This design was run with modified .lib files in place of the original ASAP7 PDK's. Gate delays, capacitances and power were changed (see the excerpt below), so these are not the results of the original ASAP7. The PDK's .lef, .gds and wire RC files are unchanged.

File: config.mk
export PLATFORM = asap7
export DESIGN_NAME = cache_mem_arbiter_flat
export DESIGN_NICKNAME = d
export VERILOG_FILES = /design/src/rtl/cache_mem_arbiter_if.sv /design/src/rtl/cache_mem_arbiter.sv /design/src/flat_wrapper.sv
export SDC_FILE = /design/constraint.sdc
export NUM_CORES = 1
export LEC_CHECK = 0
export ABC_AREA = 1
export ABC_CLOCK_PERIOD_IN_PS = 519
export BUFFER_PORTS_ARGS = -buffer_cell BUFx2_ASAP7_75t_R
export CORE_AREA = 1 1 29.3 29.5
export CORNER = TC
export DETAILED_ROUTE_END_ITERATION = 7
export DIE_AREA = 0 0 30.3 30.5
export GPL_TIMING_DRIVEN = 0
export PLACE_DENSITY_LB_ADDON = 0.25
export REMOVE_ABC_BUFFERS = 1
export SETUP_SLACK_MARGIN = 20.0
export SLEW_MARGIN = 20
export SYNTH_ARGS = -nofsm -noshare
export SYNTH_HDL_FRONTEND = slang
export SYNTH_SLANG_ARGS = --single-unit
export TC_NLDM_LIB_FILES = /design/modified/asap7sc7p5t_AO_RVT_TT_nldm_211120.lib /design/modified/asap7sc7p5t_INVBUF_RVT_TT_nldm_220122.lib /design/modified/asap7sc7p5t_OA_RVT_TT_nldm_211120.lib /design/modified/asap7sc7p5t_SIMPLE_RVT_TT_nldm_211120.lib /design/modified/asap7sc7p5t_SEQ_RVT_TT_nldm_220123.lib
export TNS_END_PERCENT = 5
File: constraint.sdc
# times in ps, capacitances in fF
create_clock -name clk -period 519 [get_ports clk]
set_input_delay 25.95 -clock clk [delete_from_list [all_inputs] [get_ports clk]]
set_output_delay 25.95 -clock clk [all_outputs]
set_load 3 [all_outputs]
File: src/rtl/cache_mem_arbiter_if.sv
// cache_mem_arbiter_if
//   One stb/cyc/resp/retry line-transaction port, the same shape as the
//   pipeline cache miss ports. The requester uses the master modport and the
//   responder uses the slave modport.
// Signals
//   addr   line address             (master -> slave)
//   wdata  write line               (master -> slave)
//   stb    strobe                   (master -> slave)
//   cyc    cycle valid              (master -> slave)
//   we     write enable             (master -> slave)
//   sel    byte enables             (master -> slave)
//   rdata  read line                (slave -> master)
//   resp   transaction done         (slave -> master)
//   retry  transaction must retry   (slave -> master)
interface cache_mem_arbiter_if #(
  parameter int DATA_W = 128,
  parameter int ADDR_W = 16,
  parameter int MASK_W = 16
);
  logic [ADDR_W-1:0] addr;
  logic [DATA_W-1:0] wdata;
  logic              stb;
  logic              cyc;
  logic              we;
  logic [MASK_W-1:0] sel;
  logic [DATA_W-1:0] rdata;
  logic              resp;
  logic              retry;

  modport master (
    output addr, wdata, stb, cyc, we, sel,
    input  rdata, resp, retry
  );

  modport slave (
    input  addr, wdata, stb, cyc, we, sel,
    output rdata, resp, retry
  );
endinterface

File: src/rtl/cache_mem_arbiter.sv
// cache_mem_arbiter
//   Shares one physical-memory port between the I-cache and D-cache miss
//   ports, one line transaction at a time. D-side normally wins; after
//   STARVE_MAX consecutive D grants taken while I was waiting, I wins the next
//   arbitration.
// Ports
//   clk      clock, all state on the rising edge
//   rst_n    synchronous reset, active-low
//   i_bus    I-cache miss port (slave view); wdata/we/sel are ignored, the
//            I-side only reads
//   d_bus    D-cache miss port (slave view)
//   m_bus    shared memory port (master view)
//   grant_d  1 while the D-side owns the memory port
// Optional build macro ARB_STATS_EN
//   Adds saturating 16-bit counters stat_i_grants, stat_d_grants and
//   stat_i_wait (cycles with an I request pending while I does not own the
//   port). Without it the core behaviour is identical and the ports are absent.
//
// state   | meaning
// IDLE    | no owner, arbitrate any pending request
// GRANT_I | I-side owns the memory port
// GRANT_D | D-side owns the memory port
module cache_mem_arbiter #(
  parameter int DATA_W     = 128,
  parameter int ADDR_W     = 16,
  parameter int MASK_W     = 16,
  parameter int STARVE_MAX = 3
) (
  input  logic                  clk,
  input  logic                  rst_n,
  cache_mem_arbiter_if.slave    i_bus,
  cache_mem_arbiter_if.slave    d_bus,
  cache_mem_arbiter_if.master   m_bus,
  output logic                  grant_d
`ifdef ARB_STATS_EN
  ,
  output logic [15:0]           stat_i_grants,
  output logic [15:0]           stat_d_grants,
  output logic [15:0]           stat_i_wait
`endif
);

  typedef enum logic [1:0] {
    IDLE    = 2'd0,
    GRANT_I = 2'd1,
    GRANT_D = 2'd2
  } state_t;

  localparam logic [3:0] STARVE_LIM = 4'(STARVE_MAX);

  state_t     state;
  logic [3:0] starve;
  logic       req_i;
  logic       req_d;
  logic       d_wins;
  logic       go_i;
  logic       go_d;
  logic       end_i;
  logic       end_d;

  assign req_i = i_bus.cyc & i_bus.stb;
  assign req_d = d_bus.cyc & d_bus.stb;

  // D keeps priority until I has watched STARVE_MAX D grants go by.
  assign d_wins = req_d & (~req_i | (starve < STARVE_LIM));
  assign go_d   = (state == IDLE) & d_wins;
  assign go_i   = (state == IDLE) & ~d_wins & req_i;

  // Ownership ends on completion, on retry, or when the owner abandons cyc.
  assign end_i  = m_bus.resp | m_bus.retry | ~i_bus.cyc;
  assign end_d  = m_bus.resp | m_bus.retry | ~d_bus.cyc;

  always_ff @(posedge clk) begin
    if (!rst_n) begin
      state   <= IDLE;
      starve  <= 4'd0;
      grant_d <= 1'b0;
    end else begin
      case (state)
        IDLE: begin
          if (go_d) begin
            state   <= GRANT_D;
            grant_d <= 1'b1;
            if (req_i && (starve != 4'hF)) begin
              starve <= starve + 4'd1;
            end
          end else if (go_i) begin
            state   <= GRANT_I;
            grant_d <= 1'b0;
            starve  <= 4'd0;
          end
        end
        GRANT_I: begin
          if (end_i) begin
            state   <= IDLE;
            grant_d <= 1'b0;
          end
        end
        GRANT_D: begin
          if (end_d) begin
            state   <= IDLE;
            grant_d <= 1'b0;
          end
        end
        default: begin
          state   <= IDLE;
          grant_d <= 1'b0;
        end
      endcase
    end
  end

  // Memory port follows the owner combinationally so a dropped cyc reaches
  // memory in the same cycle. The I-side is always a full-line read.
  always_comb begin
    m_bus.addr  = '0;
    m_bus.wdata = '0;
    m_bus.stb   = 1'b0;
    m_bus.cyc   = 1'b0;
    m_bus.we    = 1'b0;
    m_bus.sel   = '0;
    case (state)
      GRANT_I: begin
        m_bus.addr = i_bus.addr;
        m_bus.stb  = i_bus.stb;
        m_bus.cyc  = i_bus.cyc;
        m_bus.sel  = '1;
      end
      GRANT_D: begin
        m_bus.addr  = d_bus.addr;
        m_bus.wdata = d_bus.wdata;
        m_bus.stb   = d_bus.stb;
        m_bus.cyc   = d_bus.cyc;
        m_bus.we    = d_bus.we;
        m_bus.sel   = d_bus.sel;
      end
      default: begin
      end
    endcase
  end

  // Read data is broadcast; only the owner's resp qualifies it. Responses
  // arriving with no owner are dropped.
  assign i_bus.rdata = m_bus.rdata;
  assign d_bus.rdata = m_bus.rdata;
  assign i_bus.resp  = m_bus.resp  & (state == GRANT_I);
  assign i_bus.retry = m_bus.retry & (state == GRANT_I);
  assign d_bus.resp  = m_bus.resp  & (state == GRANT_D);
  assign d_bus.retry = m_bus.retry & (state == GRANT_D);

  logic unused_i_side;
  assign unused_i_side = ^{i_bus.wdata, i_bus.we, i_bus.sel};

`ifdef ARB_STATS_EN
  always_ff @(posedge clk) begin
    if (!rst_n) begin
      stat_i_grants <= 16'd0;
      stat_d_grants <= 16'd0;
      stat_i_wait   <= 16'd0;
    end else begin
      if (go_i && (stat_i_grants != 16'hFFFF)) begin
        stat_i_grants <= stat_i_grants + 16'd1;
      end
      if (go_d && (stat_d_grants != 16'hFFFF)) begin
        stat_d_grants <= stat_d_grants + 16'd1;
      end
      if (req_i && (state != GRANT_I) && (stat_i_wait != 16'hFFFF)) begin
        stat_i_wait <= stat_i_wait + 16'd1;
      end
    end
  end
`endif

endmodule

File: src/flat_wrapper.sv
// flat-port wrapper written by rule: the top's interface ports become plain ports
module cache_mem_arbiter_flat 
#(
  parameter int DATA_W     = 128,
  parameter int ADDR_W     = 16,
  parameter int MASK_W     = 16,
  parameter int STARVE_MAX = 3
)
  (clk, rst_n, grant_d, i_bus_addr, i_bus_wdata, i_bus_stb, i_bus_cyc, i_bus_we, i_bus_sel, i_bus_rdata, i_bus_resp, i_bus_retry, d_bus_addr, d_bus_wdata, d_bus_stb, d_bus_cyc, d_bus_we, d_bus_sel, d_bus_rdata, d_bus_resp, d_bus_retry, m_bus_addr, m_bus_wdata, m_bus_stb, m_bus_cyc, m_bus_we, m_bus_sel, m_bus_rdata, m_bus_resp, m_bus_retry);
  cache_mem_arbiter_if #(.DATA_W(DATA_W), .ADDR_W(ADDR_W), .MASK_W(MASK_W)) i_bus_i ();
  cache_mem_arbiter_if #(.DATA_W(DATA_W), .ADDR_W(ADDR_W), .MASK_W(MASK_W)) d_bus_i ();
  cache_mem_arbiter_if #(.DATA_W(DATA_W), .ADDR_W(ADDR_W), .MASK_W(MASK_W)) m_bus_i ();
  input  logic clk;
  input  logic rst_n;
  output logic grant_d;
  input wire logic [$bits(i_bus_i.addr)-1:0] i_bus_addr;
  input wire logic [$bits(i_bus_i.wdata)-1:0] i_bus_wdata;
  input wire logic [$bits(i_bus_i.stb)-1:0] i_bus_stb;
  input wire logic [$bits(i_bus_i.cyc)-1:0] i_bus_cyc;
  input wire logic [$bits(i_bus_i.we)-1:0] i_bus_we;
  input wire logic [$bits(i_bus_i.sel)-1:0] i_bus_sel;
  output wire logic [$bits(i_bus_i.rdata)-1:0] i_bus_rdata;
  output wire logic [$bits(i_bus_i.resp)-1:0] i_bus_resp;
  output wire logic [$bits(i_bus_i.retry)-1:0] i_bus_retry;
  input wire logic [$bits(d_bus_i.addr)-1:0] d_bus_addr;
  input wire logic [$bits(d_bus_i.wdata)-1:0] d_bus_wdata;
  input wire logic [$bits(d_bus_i.stb)-1:0] d_bus_stb;
  input wire logic [$bits(d_bus_i.cyc)-1:0] d_bus_cyc;
  input wire logic [$bits(d_bus_i.we)-1:0] d_bus_we;
  input wire logic [$bits(d_bus_i.sel)-1:0] d_bus_sel;
  output wire logic [$bits(d_bus_i.rdata)-1:0] d_bus_rdata;
  output wire logic [$bits(d_bus_i.resp)-1:0] d_bus_resp;
  output wire logic [$bits(d_bus_i.retry)-1:0] d_bus_retry;
  output wire logic [$bits(m_bus_i.addr)-1:0] m_bus_addr;
  output wire logic [$bits(m_bus_i.wdata)-1:0] m_bus_wdata;
  output wire logic [$bits(m_bus_i.stb)-1:0] m_bus_stb;
  output wire logic [$bits(m_bus_i.cyc)-1:0] m_bus_cyc;
  output wire logic [$bits(m_bus_i.we)-1:0] m_bus_we;
  output wire logic [$bits(m_bus_i.sel)-1:0] m_bus_sel;
  input wire logic [$bits(m_bus_i.rdata)-1:0] m_bus_rdata;
  input wire logic [$bits(m_bus_i.resp)-1:0] m_bus_resp;
  input wire logic [$bits(m_bus_i.retry)-1:0] m_bus_retry;
  assign i_bus_i.addr = i_bus_addr;
  assign i_bus_i.wdata = i_bus_wdata;
  assign i_bus_i.stb = i_bus_stb;
  assign i_bus_i.cyc = i_bus_cyc;
  assign i_bus_i.we = i_bus_we;
  assign i_bus_i.sel = i_bus_sel;
  assign i_bus_rdata = i_bus_i.rdata;
  assign i_bus_resp = i_bus_i.resp;
  assign i_bus_retry = i_bus_i.retry;
  assign d_bus_i.addr = d_bus_addr;
  assign d_bus_i.wdata = d_bus_wdata;
  assign d_bus_i.stb = d_bus_stb;
  assign d_bus_i.cyc = d_bus_cyc;
  assign d_bus_i.we = d_bus_we;
  assign d_bus_i.sel = d_bus_sel;
  assign d_bus_rdata = d_bus_i.rdata;
  assign d_bus_resp = d_bus_i.resp;
  assign d_bus_retry = d_bus_i.retry;
  assign m_bus_addr = m_bus_i.addr;
  assign m_bus_wdata = m_bus_i.wdata;
  assign m_bus_stb = m_bus_i.stb;
  assign m_bus_cyc = m_bus_i.cyc;
  assign m_bus_we = m_bus_i.we;
  assign m_bus_sel = m_bus_i.sel;
  assign m_bus_i.rdata = m_bus_rdata;
  assign m_bus_i.resp = m_bus_resp;
  assign m_bus_i.retry = m_bus_retry;
  cache_mem_arbiter #(.DATA_W(DATA_W), .ADDR_W(ADDR_W), .MASK_W(MASK_W), .STARVE_MAX(STARVE_MAX)) u_core (.clk(clk), .rst_n(rst_n), .i_bus(i_bus_i), .d_bus(d_bus_i), .m_bus(m_bus_i), .grant_d(grant_d));
endmodule
File: asap7_excerpts/config.mk
# From asap7/config.mk (excerpt)
# A value set with ?= is a default, which the design's own settings replace.
export DONT_USE_CELLS          = *x1p*_ASAP7* *xp*_ASAP7*
export DONT_USE_CELLS          += SDF* ICG*
export IO_PLACER_H             ?= M4
export IO_PLACER_V             ?= M5
export PLACE_DENSITY ?= 0.60
export MIN_ROUTING_LAYER       ?= M2
export MIN_CLK_ROUTING_LAYER   ?= M4
export MAX_ROUTING_LAYER       ?= M7
File: asap7_excerpts/tech.lef
# From asap7/lef/asap7_tech_1x_201209.lef (excerpt)
LAYER M2
  TYPE ROUTING ;
  DIRECTION HORIZONTAL ;
  WIDTH 0.018 ;
  PITCH 0.045 0.036 ;
END M2
LAYER M3
  TYPE ROUTING ;
  DIRECTION VERTICAL ;
  PITCH 0.036 ;
  WIDTH 0.018 ;
END M3
LAYER M4
  TYPE ROUTING ;
  DIRECTION HORIZONTAL ;
  PITCH 0.048 ;
  WIDTH 0.024 ;
END M4
LAYER M5
  TYPE ROUTING ;
  DIRECTION VERTICAL ;
  PITCH 0.048 ;
  WIDTH 0.024 ;
END M5
LAYER M6
  TYPE ROUTING ;
  DIRECTION HORIZONTAL ;
  PITCH 0.064 ;
  WIDTH 0.032 ;
END M6
LAYER M7
  TYPE ROUTING ;
  DIRECTION VERTICAL ;
  PITCH 0.064 ;
  WIDTH 0.032 ;
  TYPE ROUTING ;
  DIRECTION VERTICAL ;
END M7
# From asap7/lef/asap7sc7p5t_28_R_1x_220121a.lef (excerpt)
SITE asap7sc7p5t
  CLASS CORE ;
  SIZE 0.054 BY 0.270 ;
END asap7sc7p5t
File: asap7_excerpts/setRC.tcl
# From asap7/setRC.tcl (excerpt)
# kohm/um and fF/um, for estimates until the routed wires are extracted.
set_layer_rc -layer M2 -resistance 4.62311E-02 -capacitance 1.84542E-01
set_layer_rc -layer M3 -resistance 3.63251E-02 -capacitance 1.53955E-01
set_layer_rc -layer M4 -resistance 2.03083E-02 -capacitance 1.89434E-01
set_layer_rc -layer M5 -resistance 1.93005E-02 -capacitance 1.71593E-01
set_layer_rc -layer M6 -resistance 1.18619E-02 -capacitance 1.76146E-01
set_layer_rc -layer M7 -resistance 1.25311E-02 -capacitance 1.47030E-01
set_wire_rc -signal -resistance 3.23151E-02 -capacitance 1.73323E-01
set_wire_rc -clock -resistance 5.13971E-02 -capacitance 1.44549E-01
File: asap7_excerpts/modified/cells.lib
/* modified .lib: these are not the original PDK's values */
/* An excerpt, not the whole library; the values are the modified ones that the flow read. It holds,
   for a selection of cell families, the type with the most total area after synthesis (run 1). It
   also covers part of the worst setup path after layout (run 1). Some of that path's arcs have
   their delay table, with only the index points near the path's slews and loads. The other tables
   are samples, cut to their first index points. All files have the units and conditions of the
   first. Other cells, attributes and tables are omitted. */
/* /design/modified/asap7sc7p5t_AO_RVT_TT_nldm_211120.lib (modified) */
library (asap7sc7p5t_AO_RVT_TT_nldm_211120) {
  delay_model : table_lookup;
  capacitive_load_unit (1,ff);
  leakage_power_unit : "1pW";
  time_unit : "1ps";
  voltage_unit : "1V";
  input_threshold_pct_fall : 50;
  input_threshold_pct_rise : 50;
  nom_voltage : 0.7;
  output_threshold_pct_fall : 50;
  output_threshold_pct_rise : 50;
  slew_lower_threshold_pct_fall : 10;
  slew_lower_threshold_pct_rise : 10;
  slew_upper_threshold_pct_fall : 90;
  slew_upper_threshold_pct_rise : 90;
  lu_table_template (delay_template_7x7_x1) {
    variable_1 : input_net_transition;
    variable_2 : total_output_net_capacitance;
  }
  power_lut_template (power_template_7x7_x1) {
    variable_1 : input_transition_time;
    variable_2 : total_output_net_capacitance;
  }
  cell (AO22x1_ASAP7_75t_R) {
    area : 0.13122;
    leakage_power () {
      value : 112.965;
    }
    pin (Y) {
      direction : output;
      function : "(A1 * A2) + (B1 * B2)";
      max_capacitance : 46.08;
      timing () {
        related_pin : "A1";
        timing_sense : positive_unate;
        timing_type : combinational;
        cell_rise (delay_template_7x7_x1) {
          index_1 ("5, 10");
          index_2 ("0.72, 1.44");
          values ( \
            "20.4149, 23.9011", \
            "21.565, 25.0486" \
          );
        }
      }
      internal_power () {
        related_pin : "B2";
        when : "(!A1 * !A2 * B1)";
        rise_power (power_template_7x7_x1) {
          index_1 ("5, 10, 20");
          index_2 ("0.72, 1.44");
          values ( \
            "0.137986, 0.143641", \
            "0.134224, 0.139302", \
            "0.127864, 0.131207" \
          );
        }
      }
    }
    pin (A1) {
      direction : input;
      capacitance : 0.47034;
      rise_capacitance : 0.47034;
      fall_capacitance : 0.469647;
    }
    pin (A2) {
      direction : input;
      capacitance : 0.514806;
      rise_capacitance : 0.509366;
      fall_capacitance : 0.514806;
    }
    pin (B1) {
      direction : input;
      capacitance : 0.500134;
      rise_capacitance : 0.500134;
      fall_capacitance : 0.493402;
    }
    pin (B2) {
      direction : input;
      capacitance : 0.533537;
      rise_capacitance : 0.533537;
      fall_capacitance : 0.533281;
    }
  }
}
/* /design/modified/asap7sc7p5t_INVBUF_RVT_TT_nldm_220122.lib (modified) */
library (asap7sc7p5t_INVBUF_RVT_TT_nldm_211120) {
  lu_table_template (delay_template_7x7_x1) {
    variable_1 : input_net_transition;
    variable_2 : total_output_net_capacitance;
  }
  power_lut_template (power_template_7x7_x1) {
    variable_1 : input_transition_time;
    variable_2 : total_output_net_capacitance;
  }
  cell (BUFx16f_ASAP7_75t_R) {
    area : 0.32076;
    pin (Y) {
      direction : output;
      function : "A";
      max_capacitance : 737.28;
      timing () {
        related_pin : "A";
        timing_sense : positive_unate;
        timing_type : combinational;
        cell_rise (delay_template_7x7_x1) {
          index_1 ("80, 160");
          index_2 ("11.52, 23.04, 46.08");
          values ( \
            "45.5033, 50.2715, 58.5014", \
            "57.9593, 63.0314, 71.5291" \
          );
        }
      }
    }
    pin (A) {
      direction : input;
      capacitance : 2.27161;
      rise_capacitance : 2.27129;
      fall_capacitance : 2.27161;
    }
  }
  cell (BUFx24_ASAP7_75t_R) {
    area : 0.4374;
    pin (Y) {
      direction : output;
      function : "A";
      max_capacitance : 1474.56;
      timing () {
        related_pin : "A";
        timing_sense : positive_unate;
        timing_type : combinational;
        cell_rise (delay_template_7x7_x1) {
          index_1 ("20, 40, 80");
          index_2 ("23.04, 46.08, 92.16");
          values ( \
            "36.9014, 43.6848, 55.8422", \
            "44.7157, 51.5164, 63.6709", \
            "56.1275, 63.087, 75.4085" \
          );
        }
      }
    }
    pin (A) {
      direction : input;
      capacitance : 2.27975;
      rise_capacitance : 2.27929;
      fall_capacitance : 2.27975;
    }
  }
  cell (BUFx2_ASAP7_75t_R) {
    area : 0.0729;
    leakage_power () {
      value : 162.347;
    }
    pin (Y) {
      direction : output;
      function : "A";
      max_capacitance : 92.16;
      timing () {
        related_pin : "A";
        timing_sense : positive_unate;
        timing_type : combinational;
        cell_rise (delay_template_7x7_x1) {
          index_1 ("10, 20, 40");
          index_2 ("5.76, 11.52");
          values ( \
            "34.0571, 47.8661", \
            "37.8421, 51.6479", \
            "44.5475, 58.4123" \
          );
        }
      }
      internal_power () {
        related_pin : "A";
        rise_power (power_template_7x7_x1) {
          index_1 ("5, 10, 20");
          index_2 ("1.44, 2.88, 5.76");
          values ( \
            "0.24331, 0.254946, 0.265453", \
            "0.238207, 0.248877, 0.260775", \
            "0.227585, 0.234396, 0.242036" \
          );
        }
      }
    }
    pin (A) {
      direction : input;
      capacitance : 0.518251;
      rise_capacitance : 0.518251;
      fall_capacitance : 0.518203;
    }
  }
  cell (INVx1_ASAP7_75t_R) {
    area : 0.04374;
    leakage_power () {
      value : 42.9734;
    }
    pin (Y) {
      direction : output;
      function : "!A";
      max_capacitance : 46.08;
    }
    pin (A) {
      direction : input;
      capacitance : 0.675722;
      rise_capacitance : 0.675722;
      fall_capacitance : 0.675415;
    }
  }
  cell (INVx4_ASAP7_75t_R) {
    area : 0.08748;
    pin (Y) {
      direction : output;
      function : "!A";
      max_capacitance : 184.32;
      timing () {
        related_pin : "A";
        timing_sense : negative_unate;
        timing_type : combinational;
        cell_rise (delay_template_7x7_x1) {
          index_1 ("40, 80, 160");
          index_2 ("23.04, 46.08");
          values ( \
            "39.687, 62.2607", \
            "53.5175, 77.03", \
            "73.507, 104.925" \
          );
        }
      }
    }
    pin (A) {
      direction : input;
      capacitance : 2.54673;
      rise_capacitance : 2.54635;
      fall_capacitance : 2.54673;
    }
  }
}
/* /design/modified/asap7sc7p5t_OA_RVT_TT_nldm_211120.lib (modified) */
library (asap7sc7p5t_OA_RVT_TT_nldm_211120) {
  lu_table_template (delay_template_7x7_x1) {
    variable_1 : input_net_transition;
    variable_2 : total_output_net_capacitance;
  }
  cell (OAI21x1_ASAP7_75t_R) {
    area : 0.11664;
    leakage_power () {
      value : 135.882;
    }
    pin (Y) {
      direction : output;
      function : "(!A1 * !A2) + (!B)";
      max_capacitance : 46.08;
      timing () {
        related_pin : "A1";
        timing_sense : negative_unate;
        timing_type : combinational;
        cell_rise (delay_template_7x7_x1) {
          index_1 ("5, 10");
          index_2 ("0.72, 1.44, 2.88");
          values ( \
            "13.1211, 16.7404, 23.9232", \
            "15.0477, 18.7033, 25.9315" \
          );
        }
      }
    }
    pin (A1) {
      direction : input;
      capacitance : 1.14577;
      rise_capacitance : 1.14577;
      fall_capacitance : 1.12996;
    }
    pin (A2) {
      direction : input;
      capacitance : 0.981072;
      rise_capacitance : 0.981072;
      fall_capacitance : 0.980995;
    }
    pin (B) {
      direction : input;
      capacitance : 1.28821;
      rise_capacitance : 1.28601;
      fall_capacitance : 1.28821;
    }
  }
}
/* /design/modified/asap7sc7p5t_SIMPLE_RVT_TT_nldm_211120.lib (modified) */
library (asap7sc7p5t_SIMPLE_RVT_TT_nldm_211120) {
  lu_table_template (delay_template_7x7_x1) {
    variable_1 : input_net_transition;
    variable_2 : total_output_net_capacitance;
  }
  power_lut_template (power_template_7x7_x1) {
    variable_1 : input_transition_time;
    variable_2 : total_output_net_capacitance;
  }
  cell (AND3x1_ASAP7_75t_R) {
    area : 0.08748;
    leakage_power () {
      value : 139.049;
    }
    pin (Y) {
      direction : output;
      function : "(A * B * C)";
      max_capacitance : 46.08;
      timing () {
        related_pin : "A";
        timing_sense : positive_unate;
        timing_type : combinational;
        cell_rise (delay_template_7x7_x1) {
          index_1 ("40, 80, 160, 320");
          index_2 ("0.72, 1.44");
          values ( \
            "36.5068, 41.0278", \
            "44.2819, 48.8119", \
            "55.2572, 59.9494", \
            "70.2803, 75.4411" \
          );
        }
      }
      internal_power () {
        related_pin : "C";
        rise_power (power_template_7x7_x1) {
          index_1 ("5, 10, 20");
          index_2 ("0.72, 1.44, 2.88");
          values ( \
            "0.124033, 0.129444, 0.135259", \
            "0.119955, 0.125117, 0.130967", \
            "0.113941, 0.118625, 0.121531" \
          );
        }
      }
    }
    pin (A) {
      direction : input;
      capacitance : 0.542575;
      rise_capacitance : 0.541974;
      fall_capacitance : 0.542575;
    }
    pin (B) {
      direction : input;
      capacitance : 0.508774;
      rise_capacitance : 0.508774;
      fall_capacitance : 0.497813;
    }
    pin (C) {
      direction : input;
      capacitance : 0.508107;
      rise_capacitance : 0.508107;
      fall_capacitance : 0.496135;
    }
  }
  cell (NAND3x1_ASAP7_75t_R) {
    area : 0.16038;
    leakage_power () {
      value : 120.496;
    }
    pin (Y) {
      direction : output;
      function : "(!A) + (!B) + (!C)";
      max_capacitance : 46.08;
      timing () {
        related_pin : "A";
        timing_sense : negative_unate;
        timing_type : combinational;
        cell_rise (delay_template_7x7_x1) {
          index_1 ("5, 10");
          index_2 ("0.72, 1.44");
          values ( \
            "12.1496, 16.14", \
            "14.1979, 18.2111" \
          );
        }
      }
    }
    pin (A) {
      direction : input;
      capacitance : 1.5523;
      rise_capacitance : 1.55099;
      fall_capacitance : 1.5523;
    }
    pin (B) {
      direction : input;
      capacitance : 1.5124;
      rise_capacitance : 1.5124;
      fall_capacitance : 1.4486;
    }
    pin (C) {
      direction : input;
      capacitance : 1.4496;
      rise_capacitance : 1.4496;
      fall_capacitance : 1.37978;
    }
  }
  cell (OR2x2_ASAP7_75t_R) {
    area : 0.08748;
    leakage_power () {
      value : 189.234;
    }
    pin (Y) {
      direction : output;
      function : "(A) + (B)";
      max_capacitance : 92.16;
      timing () {
        related_pin : "A";
        timing_sense : positive_unate;
        timing_type : combinational;
        cell_rise (delay_template_7x7_x1) {
          index_1 ("5, 10");
          index_2 ("1.44, 2.88");
          values ( \
            "27.4744, 32.4842", \
            "30.0941, 35.1276" \
          );
        }
      }
    }
    pin (A) {
      direction : input;
      capacitance : 0.486448;
      rise_capacitance : 0.47564;
      fall_capacitance : 0.486448;
    }
    pin (B) {
      direction : input;
      capacitance : 0.499933;
      rise_capacitance : 0.499933;
      fall_capacitance : 0.498777;
    }
  }
  cell (XOR2x1_ASAP7_75t_R) {
    area : 0.17496;
    leakage_power () {
      value : 185.657;
    }
    pin (Y) {
      direction : output;
      function : "(A * !B) + (!A * B)";
      max_capacitance : 46.08;
      timing () {
        related_pin : "A";
        timing_sense : positive_unate;
        timing_type : combinational;
        when : "!B";
        cell_rise (delay_template_7x7_x1) {
          index_1 ("5, 10, 20");
          index_2 ("0.72, 1.44");
          values ( \
            "17.7052, 20.9526", \
            "19.4664, 22.6501", \
            "22.7775, 25.9294" \
          );
        }
      }
    }
    pin (A) {
      direction : input;
      capacitance : 1.64052;
      rise_capacitance : 1.64052;
      fall_capacitance : 1.623;
    }
    pin (B) {
      direction : input;
      capacitance : 1.64439;
      rise_capacitance : 1.64439;
      fall_capacitance : 1.59926;
    }
  }
}
/* /design/modified/asap7sc7p5t_SEQ_RVT_TT_nldm_220123.lib (modified) */
library (asap7sc7p5t_SEQ_RVT_TT_nldm_220123) {
  lu_table_template (delay_template_7x7) {
    variable_1 : input_net_transition;
    variable_2 : total_output_net_capacitance;
  }
  cell (DFFHQNx1_ASAP7_75t_R) {
    area : 0.2916;
    leakage_power () {
      value : 149.329;
    }
    pin (QN) {
      direction : output;
      function : "IQN";
      max_capacitance : 46.08;
      timing () {
        related_pin : "CLK";
        timing_sense : non_unate;
        timing_type : rising_edge;
        cell_fall (delay_template_7x7) {
          index_1 ("10, 20");
          index_2 ("5.76, 11.52, 23.04");
          values ( \
            "94.3116, 120.92, 170.159", \
            "98.5355, 125.153, 174.383" \
          );
        }
      }
    }
    pin (CLK) {
      direction : input;
      capacitance : 0.498473;
      rise_capacitance : 0.49819;
      fall_capacitance : 0.498473;
    }
    pin (D) {
      direction : input;
      capacitance : 0.586763;
      rise_capacitance : 0.586763;
      fall_capacitance : 0.583491;
    }
    ff (IQN,IQNN) {
      clocked_on : "CLK";
      next_state : "!D";
    }
  }
}
The following results are with the modified .lib, not the original.
* Word level (Yosys, flattened, before mapping)
Cells that the tools add are included.
** Operators by class
- $add $sub $neg :: 1
- Order comparisons :: 1
- Equality and inequality tests :: 7
- Muxes and demuxes :: 19
- Bitwise operators :: 18
- Reductions and logical operators :: 5
** Operators with widths (count)
- $mux 128 :: 1
- $pmux 16 s2 :: 2
- $mux 4 :: 3
- $and 1x1->1 :: 10
- $mux 2 :: 4
- $pmux 2 s3 :: 1
- $reduce_and 3->1 :: 2
- $mux 1 :: 5
- $add 4x1->4 const B :: 1
- $lt 4x2->1 const B :: 1
- $ne 2x1->1 const B :: 2
- $ne 4x4->1 const B :: 1
- $not 1->1 :: 4
- $or 1x1->1 :: 4
- $pmux 1 s2 :: 2
- $ne 3x1->1 const B :: 1
- $pmux 1 s3 :: 1
- $eq 2x1->1 const B :: 1
- $eq 2x2->1 const B :: 1
- $logic_not 2->1 :: 1
- $ne 2x2->1 const B :: 1
- $reduce_bool 2->1 :: 1
- $logic_and 1x1->1 :: 1
** Word-level totals
- Bits in registers :: 7
- Bits of input ports :: 458
- Output and inout port bits :: 424

* Longest topological paths before layout
Gate-level depths: netlist (run 1).
- Word-level depth :: 10
- Depth in mapped cells :: 6
- Mapped depth without buffers :: 6

* Worst setup path before layout (run 1)
Ideal clock, no wire load.
- Path kind :: register -> output
- Start :: register, netlist name u_core.grant_d
- End :: output port m_bus_addr[11]
- Arrival time :: 232.1 ps
- Setup slack :: 261.0 ps
- Cell stages (with the launch flop) :: 5
- Buffers on the path :: 1
- Cells stage by stage :: DFFHQNx1 > INVx2 > AND2x2 > BUFx3 > AO22x1
** RTL lines
- end: declaration :: line flat_wrapper.sv:34 : output wire logic [$bits(m_bus_i.addr)-1:0] m_bus_addr;

* Cells and area after synthesis (run 1), for the excerpt's cell types
** Instances and area
- BUFx2 :: count 267, area of all instances 19.464 um2
- AND3x1 :: count 136, area of all instances 11.897 um2
- AO22x1 :: count 17, area of all instances 2.231 um2
- DFFHQNx1 :: count 6, area of all instances 1.750 um2
- NAND3x1 :: count 3, area of all instances 0.481 um2
- OAI21x1 :: count 3, area of all instances 0.350 um2
- INVx1 :: count 7, area of all instances 0.306 um2
- XOR2x1 :: count 1, area of all instances 0.175 um2
- INVx4 :: count 1, area of all instances 0.087 um2
- OR2x2 :: count 1, area of all instances 0.087 um2
- types not in the excerpt (10) :: count 59, area of all instances 5.628 um2
- total :: count 501, area of all instances 42.457 um2

* Worst setup path after layout (run 1), arc by arc
With extracted wires. A load is pins plus wire; the timer also models wire resistance, so a delay can differ from the table's value at that load.
** Start of the path
- Path kind :: register -> output
- Clock arrival at the launching flip-flop :: 49.9 ps
** Arcs
- DFFHQNx1 :: pins CLK to QN, transitions rise to fall, wire delay to the input 0.0 ps, slew at the input 11.4 ps, load 7.16 fF, arc delay 101.0 ps
- INVx4 :: pins A to Y, transitions fall to rise, wire delay to the input 0.6 ps, slew at the input 83.2 ps, load 26.97 fF, arc delay 50.3 ps
- BUFx16f :: pins A to Y, transitions rise to rise, wire delay to the input 0.7 ps, slew at the input 83.2 ps, load 31.88 fF, arc delay 47.4 ps
- BUFx24 :: pins A to Y, transitions rise to rise, wire delay to the input 6.0 ps, slew at the input 40.9 ps, load 43.89 fF, arc delay 43.5 ps
- AND3x1 :: pins A to Y, transitions rise to rise, wire delay to the input 26.9 ps, slew at the input 91.3 ps, load 0.71 fF, arc delay 45.7 ps
- BUFx2 :: pins A to Y, transitions rise to rise, wire delay to the input 0.1 ps, slew at the input 16.8 ps, load 6.68 fF, arc delay 37.6 ps
** End of the path
- Arrival time :: 412.4 ps
- Required time :: 493.0 ps
- Setup slack :: 80.6 ps

The following results are with the modified .lib, not the original.
==> results of run 1 <==
## cell families (layout without fill, tap and decap cells)
family | count (synthesis) | in the layout | synth area share (%)
xor gates and xnor gates | 1 | 1 | 0.412
DFF | 6 | 6 | 4.12
and+or+nand+nor | 153 | 153 | 32.5
AOI/OAI and AO/OA | 41 | 41 | 10.7
buffers and inverters | 300 | 372 | 52.3
## power by group through the flow
stage / Clock (uW) / Sequential (uW) / Combinational, uW
global route: 37.3 / 17.4 / 132
global placement: 0 / 21.8 / 122
floorplan: 0 / 20.5 / 50.6
CTS: 36.4 / 17.4 / 129
detailed placement: 0 / 17.8 / 128
finish: 36.5 / 17.3 / 127
## cell type report
| class | instances | area share [%] |
|---|---|---|
| Clock buffer | 4 | 1.05 |
| Inverter | 9 | 0.847 |
| Multi-Input combinational cell | 195 | 32.6 |
| Sequential cell | 6 | 3.13 |
| Tap cell | 263 | 13.5 |
| Timing Repair Buffer | 359 | 48.9 |
## state kept, by name (all words and copies together) (netlist names)
signal / flops
u_core.state: 1
u_core.starve: 4
u_core.grant_d: 1
## final timing paths
check	startpoint	to	slack, ps	depth (start not counted)
hold / removal	rst_n	u_core.starve[3]$_SDFFE_PN0P_	7	2
setup reg to reg	u_core.state[0]$_SDFFE_PN0P_	u_core.starve[0]$_SDFFE_PN0P_	254	4
hold reg to reg	u_core.starve[3]$_SDFFE_PN0P_	u_core.starve[3]$_SDFFE_PN0P_	78	2
setup / recovery	u_core.grant_d$_SDFFE_PN0P_	m_bus_wdata[36]	81	5
## cell usage in the layout (no fill, tap or decap)
master	count
OAI21x1	3
INVx4	2
AOI21x1	4
BUFx8	3
NAND2x2	1
INVx1	7
AO22x1	17
DFFHQNx3	1
BUFx16f	2
BUFx24	1
NAND2x1	4
AND3x1	136
XOR2x1	1
OR2x2	1
BUFx2	353
AND2x2	4
AO21x1	17
NAND3x1	3
AND2x4	2
AND3x2	2
BUFx12f	4
DFFHQNx1	5
## per-layer routing
layer  wire, um  vias to the layer above  track usage (%)  share of wire [%]
M1            -                     1544                -                  -
M2         1340                     2260             8.78                 13
M3         1410                      788             7.37                 14
M4         2830                      686             19.8                 27
M5         3980                      230             29.4                 39
M6          714                       35             8.53                6.9
M7           56                        -            0.555               0.54
## critical path, stage by stage (launching register included)
cell,delay (ps)
DFFHQNx1,101
INVx4,50
BUFx16f,47
BUFx24,44
AND3x1,46
BUFx2,38
## stage by stage
stage                     setup TNS [ps]  setup WS (ps)  hold slack [ps]  instances
after floorplan                   -12856           -131             29.3        210
after global placement            -46124           -327             58.2        825
after detailed placement               0            150             58.2        832
after CTS                              0           94.6             7.28        836
after global routing                   0           71.4             7.59        836
final                                  0           80.6             6.75        836
==> metrics.txt, run 1 <==
fraction of layout cells with a size suffix above 1=around 66%; largest cells by area after synthesis=BUFx2 (46%), AND3x1 (28%), AO22x1 (5.3%), BUFx3 (4.3%), DFFHQNx1 (4.1%); Multi-input gate area=18.5 um^2; Hold Crit Class=input pin to flip-flop; switching part of the total=36.1%; IO Pins=882; P_int=116 uW; Yosys top cell by area=BUFx2; power consumption=181 uW; Reg area=1.78 um^2; fin crit period=438 ps; Slew @ Worst Pin=between 150 and 200 ps; Flop pwr share=approximately a tenth; DR pass1 iterations=4; Seq/Total Area, Yosys=4.12%; RSZ-0062 raised after global routing=false; CP required=493 ps; PostCTS Resize Cnt=0; largest net degree at the start of global routing=between 60 and 70; filler cell count=3,141; Pwr Density=3180 mW/mm^2; critical path startpoint category=flip-flop; clk_skew=roughly 1.5 ps; slew margin rel.=49.4%; DP Area=56.2 um^2; fin util=7.10%; Ant. Diodes=0; Post-Syn Area=42.5 um^2; Die X-Extent=~30 um; fin crit share=between 80 and 90%; list of most frequent post-synthesis cells=BUFx2 (267), AND3x1 (136), BUFx3 (21); routed len/inst=12.3 um; post-synthesis cell count=about 500; fin nets=1,032; first-pass GRT wire length=11.3 mm; Comb power frac=between 70% and 80%; Syn-to-layout area delta=33.9%; CTS max path bufs=2; ANT nets after route=0; maxcap violations=0; clock-pin slew on the worst setup and hold paths=13 ps; syn_area_per_cell=0.0847 um^2; VDD IR-drop max=about 1000 uV; Initial Util=5.30%; ys async rst share=0%; clock network power share=20.2%; clock latency on the worst-skew pair=51 ps; CTS Root Cell=BUFx8; dpl hpwl=9.77 mm; worst setup path category=flip-flop to primary output; CTS Sinks=6; gr ovfl total=0; Pleak=0.0691 uW; H-tree levels=1; First DRT Iteration DRCs=120; synth warn=1; post-synth top area share=a little under half; Num CTS Buffers=3; vias per cell=6.63; Design Area, Final=56.8 um^2; gr usage total=12.9%; post-CTS setup buffers=0; Synth Flop Type=DFFHQNx1; vias in the first global route=4,889; Final Hold Fails=0; GP Congestion=0.661; count leader, synth=BUFx2; drt drc=0; core box area=between 800 and 900 um^2; CTS Hold Buffers Added=0; final slew viol count=0; CTS tree=built; maximum fanout along the worst path=63; Vert. Die Dim=30.5 um; outcome=finished clean; Die ar.=924 um^2; Cell Rows=105; Synth cell types=20; final number of setup-violating endpoints=0; Sw Pwr=~65 uW; Max Fclk=between 2 and 2.5 GHz; Vias=5,543; PortBufs=352; Setup crit end kind=primary output; Detailed Route WL=10.3 mm; Yosys reg bits=6; Worst Path Arrival=a little over 400 ps
No activity file was read; power rests on OpenSTA's default activity.
==> run 2, diff against run 1 <==
ABC_CLOCK_PERIOD_IN_PS = 455   (was 519)
CORE_AREA = 1 1 29 29.2   (was 1 1 29.3 29.5)
DIE_AREA = 0 0 30 30.2   (was 0 0 30.3 30.5)
clock period = 455 ps   (was 519 ps; I/O delays follow)
The following results are with the modified .lib, not the original.
==> metrics.txt, run 2 (synthesis gave the netlist of run 1 again) <==
CP required=432 ps (-61 ps); Initial Util=5.41% (+0.10 points); Num CTS Buffers=3 (unchanged); biggest regs=u_core.starve: 4 flops, u_core.grant_d: 1 flops, u_core.state: 1 flops; CTS Root Cell=BUFx8; Hold Crit Start=rst_n; M3 routed wirelength=1.45 mm (+2.6%); Setup crit end kind=primary output; FF-to-FF path depth=4 (unchanged); VDD IR-drop max=1400 uV (+35%); Cell Rows=104 (-0.95%); Worst Path Arrival=390 ps (-23 ps); Die ar.=906 um^2 (-2.0%); dpl cells=829 (-0.36%); worst setup path category=flip-flop to primary output; core box area=785 um^2 (-1.9%); Max Fclk=2.42 GHz; First DRT Iteration DRCs=120 (unchanged); ANT nets after route=0 (unchanged); Biggest register=u_core.starve; hold path depth=2 (unchanged); clk_skew=1.13 ps (-0.343 ps); first-pass GRT wire length=11.1 mm (-2.3%); GP Congestion=0.649 (-1.8%); IO Pins=882 (unchanged); maxcap violations=0 (unchanged); PortBufs=352 (unchanged); dpl hpwl=9.59 mm (-1.9%); critical path startpoint category=flip-flop; maximum fanout along the worst path=36 (-43%); vias per cell=6.77 (+2.2%); largest net degree at the start of global routing=52 (-19%); worst reg2reg path startpoint=u_core.state[0]$_SDFFE_PN0P_; Vias=5,677 (+2.4%); Ant. Diodes=0 (unchanged); DR pass1 iterations=4 (unchanged); most utilized layer in the global route result=M5; clock-pin slew on the worst setup and hold paths=12 ps (about the same); routed len/inst=12.1 um (-1.8%); Die X-Extent=30 um (-0.99%); drt drc=0 (unchanged); Slew @ Worst Pin=106 ps (-56.3 ps); Pleak=0.0696 uW (+0.77%); Min Hold Slack=3.24 ps (-3.51 ps); gr ovfl total=0 (unchanged); H-tree levels=1 (unchanged); gr usage total=12.9% (+0.035 points); clock latency on the worst-skew pair=50 ps (about the same); fin nets=1,036 (+0.39%); fin util=7.27% (+0.17 points); fin crit share=about nine tenths; R2R setup slack=169 ps (-84 ps); final number of setup-violating endpoints=0 (unchanged); fraction of layout cells with a size suffix above 1=66.0% (+0.41 points); hold path endpoint=u_core.starve[2]$_SDFFE_PN0P_; Routed M2 length=1.41 mm (+5.3%); Final Hold Fails=0 (unchanged); CTS Sinks=6 (unchanged); Vert. Die Dim=30.2 um (-0.98%); GR Util M3=7.72% (+0.35 points); Finished Layout Cells=838 (+0.24%); commonest non-fill, non-tap cell in the layout=BUFx2; RR Endpoint=u_core.starve[0]$_SDFFE_PN0P_; Hold Crit Class=input pin to flip-flop; final slew viol count=0 (unchanged); Pwr Density=3620 mW/mm^2 (+14%); most frequent cells in the layout=BUFx2 (353), AND3x1 (136), AO21x1 (17), AO22x1 (17), INVx1 (7); Largest register FFs=4 (unchanged); filler cell count=3,113 (-0.89%); Design Area, Final=57.1 um^2 (+0.49%); M4 WL=2.54 mm (-10%); Syn-to-layout area delta=34.5%; vias in the first global route=4,956 (+1.4%); DP Area=55.9 um^2 (-0.57%); CTS max path bufs=2 (unchanged); slew margin rel.=67.0% (+18 points); CTS tree=built; RSZ-0062 raised after global routing=false; Detailed Route WL=10.2 mm (-1.6%); M2 Use GR=9.24% (+0.46 points); M4 Track Usage GR=18.1% (-1.8 points); fin crit period=between 400 and 500 ps; outcome=finished clean
==> run 2: cell count changes in the layout (fill, tap and decap cells not counted), sizes merged <==
cell | previous run | this run
BUF | 363 | 366
INV | 9 | 10
==> run 2: per-layer routing <==
layer | part of all wire [%] | vias up
M1 | - | 1552
M2 | 14 | 2343
M3 | 14 | 822
M4 | 25 | 732
M5 | 40 | 189
M6 | 6.9 | 39
M7 | 0.32 | -
==> run 2: cell type report <==
class	count	area [um^2]	share of cell area, %
timing repair inverter	1	0.0875	0.153
multi-input combinational	195	18.6	32.6
sequential	6	1.79	3.14
timing repair buffer	362	27.9	48.8
inverter	9	0.510	0.894
clock buffer	4	0.598	1.05
tap	261	7.61	13.3
==> run 2: power breakdown <==
part | leakage, uW | switching, uW | total [uW] | internal, uW
sequential | 0.000966 | 1.75 | 20.2 | 18.5
clock | 0.000933 | 6.81 | 40.8 | 34.0
combinational | 0.0677 | 65.7 | 146 | 79.8
==> run 2: repair_timing <==
action | 4_1_cts | 5_1_grt
cloned | 0 | 1
endpoints found under the hold margin | 0 | 0
resized for setup | 1 | 4
endpoints found under the setup margin | 3 | 53
setup buffers | 0 | 4
hold buffers | 0 | 0
==> run 2: critical path, stage by stage (launching register included) <==
cell and delay [ps]:
DFFHQNx3 133, BUFx16f 56, BUFx10 41, BUFx12f 30, AND3x1 29, BUFx2 34
==> run 2: how the worst max path moves through the flow <==
stage                                 start          endpoint  depth (start not counted)
3_5_place_dp    u_core.grant_d$_SDFFE_PN0P_    m_bus_addr[14]                          4
6_report       u_core.state[0]$_SDFFE_PN0P_   m_bus_wdata[43]                          5
3_3_place_gp   u_core.state[0]$_SDFFE_PN0P_    m_bus_addr[14]                          4
4_1_cts         u_core.grant_d$_SDFFE_PN0P_  m_bus_wdata[113]                          5
5_1_grt        u_core.state[0]$_SDFFE_PN0P_   m_bus_wdata[43]                          5
2_1_floorplan  u_core.state[0]$_SDFFE_PN0P_     m_bus_addr[0]                          3
==> run 2: through the flow <==
step	TNS [ps]	setup slack [ps]	total power [uW]
floorplan	-23394	-192	81.0
global placement	-55051	-393	164
detailed placement	0	72.5	166
CTS	0	19.3	207
global route	0	29.2	215
finish	0	42.5	207
==> run 3, diff against run 2 <==
PLACE_DENSITY = 0.39   (was unset)
PLACE_DENSITY_LB_ADDON = unset   (was 0.25)
The following results are with the modified .lib, not the original.
==> metrics.txt, run 3 (synthesis gave the netlist of run 1 again) <==
outcome=finished clean; Die ar.=906 um^2 (unchanged); fin nets=1,031 (-0.48%); Initial Util=5.41% (unchanged); clock latency on the worst-skew pair=50 ps (about the same); critical path startpoint category=flip-flop; first-pass GRT wire length=11.0 mm (-0.42%); R2R setup slack=181 ps (+12 ps); Setup crit end kind=primary output; dpl cells=829 (unchanged); gr usage total=12.9% (-0.034 points); Die X-Extent=30 um (unchanged); Biggest register=u_core.starve; ANT nets after route=0 (unchanged); post-CTS setup buffers=0 (unchanged); Slew @ Worst Pin=148 ps (+42.3 ps); PortBufs=352 (unchanged); RSZ-0062 raised after global routing=false; final slew viol count=0 (unchanged); final number of setup-violating endpoints=0 (unchanged); PostCTS Resize Cnt=1 (unchanged); First DRT Iteration DRCs=160 (+33%); Largest register FFs=4 (unchanged); CTS Root Cell=BUFx8; max incr delay on CP=106 ps (-27 ps); Num CTS Buffers=3 (unchanged); power consumption=205 uW (-0.77%); Ant. Diodes=0 (unchanged); vias in the first global route=4,808 (-3.0%); CTS Sinks=6 (unchanged); Pwr Density=3610 mW/mm^2 (-0.13%); slowest CP cell=DFFHQNx1; Cell Rows=104 (unchanged); post-route setup slack=40.4 ps (-2.13 ps); Syn-to-layout area delta=33.7%; Pleak=0.0691 uW (-0.81%); CTS max path bufs=2 (unchanged); pre-CTS setup slack=62.3 ps (-10.2 ps); worst setup path category=flip-flop to primary output; largest net degree at the start of global routing=61 (+17%); commonest non-fill, non-tap cell in the layout=BUFx2; gr ovfl total=0 (unchanged); biggest regs=u_core.starve: 4 flops, u_core.grant_d: 1 flops, u_core.state: 1 flops; Finished Layout Cells=833 (-0.60%); routed len/inst=12.1 um (about the same); VDD IR-drop max=1110 uV (-21%); FF-to-FF path depth=5 (+1); Vert. Die Dim=30.2 um (unchanged); Detailed Route WL=10.1 mm (-0.60%); Hold Crit Class=input pin to flip-flop; most frequent cells in the layout=BUFx2 (353), AND3x1 (136), AO21x1 (17), AO22x1 (17), INVx1 (7); Max Fclk=2.41 GHz (-0.51%); core box area=785 um^2 (unchanged); fraction of layout cells with a size suffix above 1=65.6% (-0.47 points); Vias=5,564 (-2.0%); maxcap violations=0 (unchanged); fin crit period=415 ps (+2.13 ps); H-tree levels=1 (unchanged); critical-path cell list=INVx4 > AND2x4 > AO22x1 > BUFx2; GP Congestion=0.645 (-0.66%); fin crit share=91.1% (+0.47 points); Hold Crit Start=rst_n; CTS tree=built; clk_skew=0.896 ps (-0.238 ps); filler cell count=3,026 (-2.8%); clock-pin slew on the worst setup and hold paths=12 ps (about the same); DR pass1 iterations=4 (unchanged); hold path depth=2 (unchanged); hold path endpoint=u_core.starve[2]$_SDFFE_PN0P_; slew margin rel.=53.8% (-13 points); Final Hold Fails=0 (unchanged); Min Hold Slack=3.53 ps (+0.292 ps); Worst Path Arrival=392 ps (+2 ps); drt drc=0 (unchanged); setup TNS=0 ps (unchanged); maximum fanout along the worst path=34 (-5.6%); CP required=432 ps (about the same); worst reg2reg path startpoint=u_core.grant_d$_SDFFE_PN0P_; vias per cell=6.68 (-1.4%); IO Pins=882 (unchanged); RR Endpoint=u_core.grant_d$_SDFFE_PN0P_; dpl hpwl=9.59 mm (about the same); CTS Hold Buffers Added=0 (unchanged)
==> run 3: worst max path at each step <==
stage                                 startpoint            end  slack (ps)  cells past startpoint
floorplan           u_core.state[0]$_SDFFE_PN0P_  m_bus_addr[0]        -192                      3
global placement    u_core.state[0]$_SDFFE_PN0P_  m_bus_addr[6]        -382                      3
detailed placement   u_core.grant_d$_SDFFE_PN0P_  m_bus_addr[6]          62                      4
CTS                  u_core.grant_d$_SDFFE_PN0P_  m_bus_addr[6]          42                      4
global route         u_core.grant_d$_SDFFE_PN0P_  m_bus_addr[6]          20                      4
finish               u_core.grant_d$_SDFFE_PN0P_  m_bus_addr[6]          40                      4
==> run 3: metrics by stage <==
step / area (um^2) / utilization [%]
after floorplan: 20.7 / -
after global placement: 54.0 / 6.87
after detailed placement: 56.1 / 7.14
after CTS: 56.7 / 7.22
after global routing: 56.7 / 7.22
final: 56.7 / 7.22
==> run 3: critical path: cells and delay by family (launching register included) <==
family	cells	cell delay (ps)
compound gates	1	50
flops	1	106
buf+inv	2	85
simple gates	1	65
==> run 3: final cells by class <==
cell class / instances / area (um^2) / share of cell area [%]
clock buffers: 4 / 0.598 / 1.05
inverters: 9 / 0.481 / 0.848
multi-input cells: 195 / 18.6 / 32.7
flip-flops and latches: 6 / 1.78 / 3.13
well taps: 261 / 7.61 / 13.4
repair buffers: 358 / 27.7 / 48.8
==> run 3: metal layers <==
| layer | wire (um) | track usage, % |
|---|---|---|
| M7 | 3 | 0.00619 |
| M6 | 627 | 7.59 |
| M5 | 4090 | 30.9 |
| M4 | 2640 | 19.0 |
| M3 | 1450 | 7.78 |
| M2 | 1290 | 8.67 |
==> run 3: where the power goes <==
| group | internal, uW | total (uW) | switching (uW) |
|---|---|---|---|
| clock | 34.0 | 41.0 | 6.97 |
| combinational | 79.3 | 144 | 64.9 |
| sequential | 18.4 | 19.7 | 1.33 |
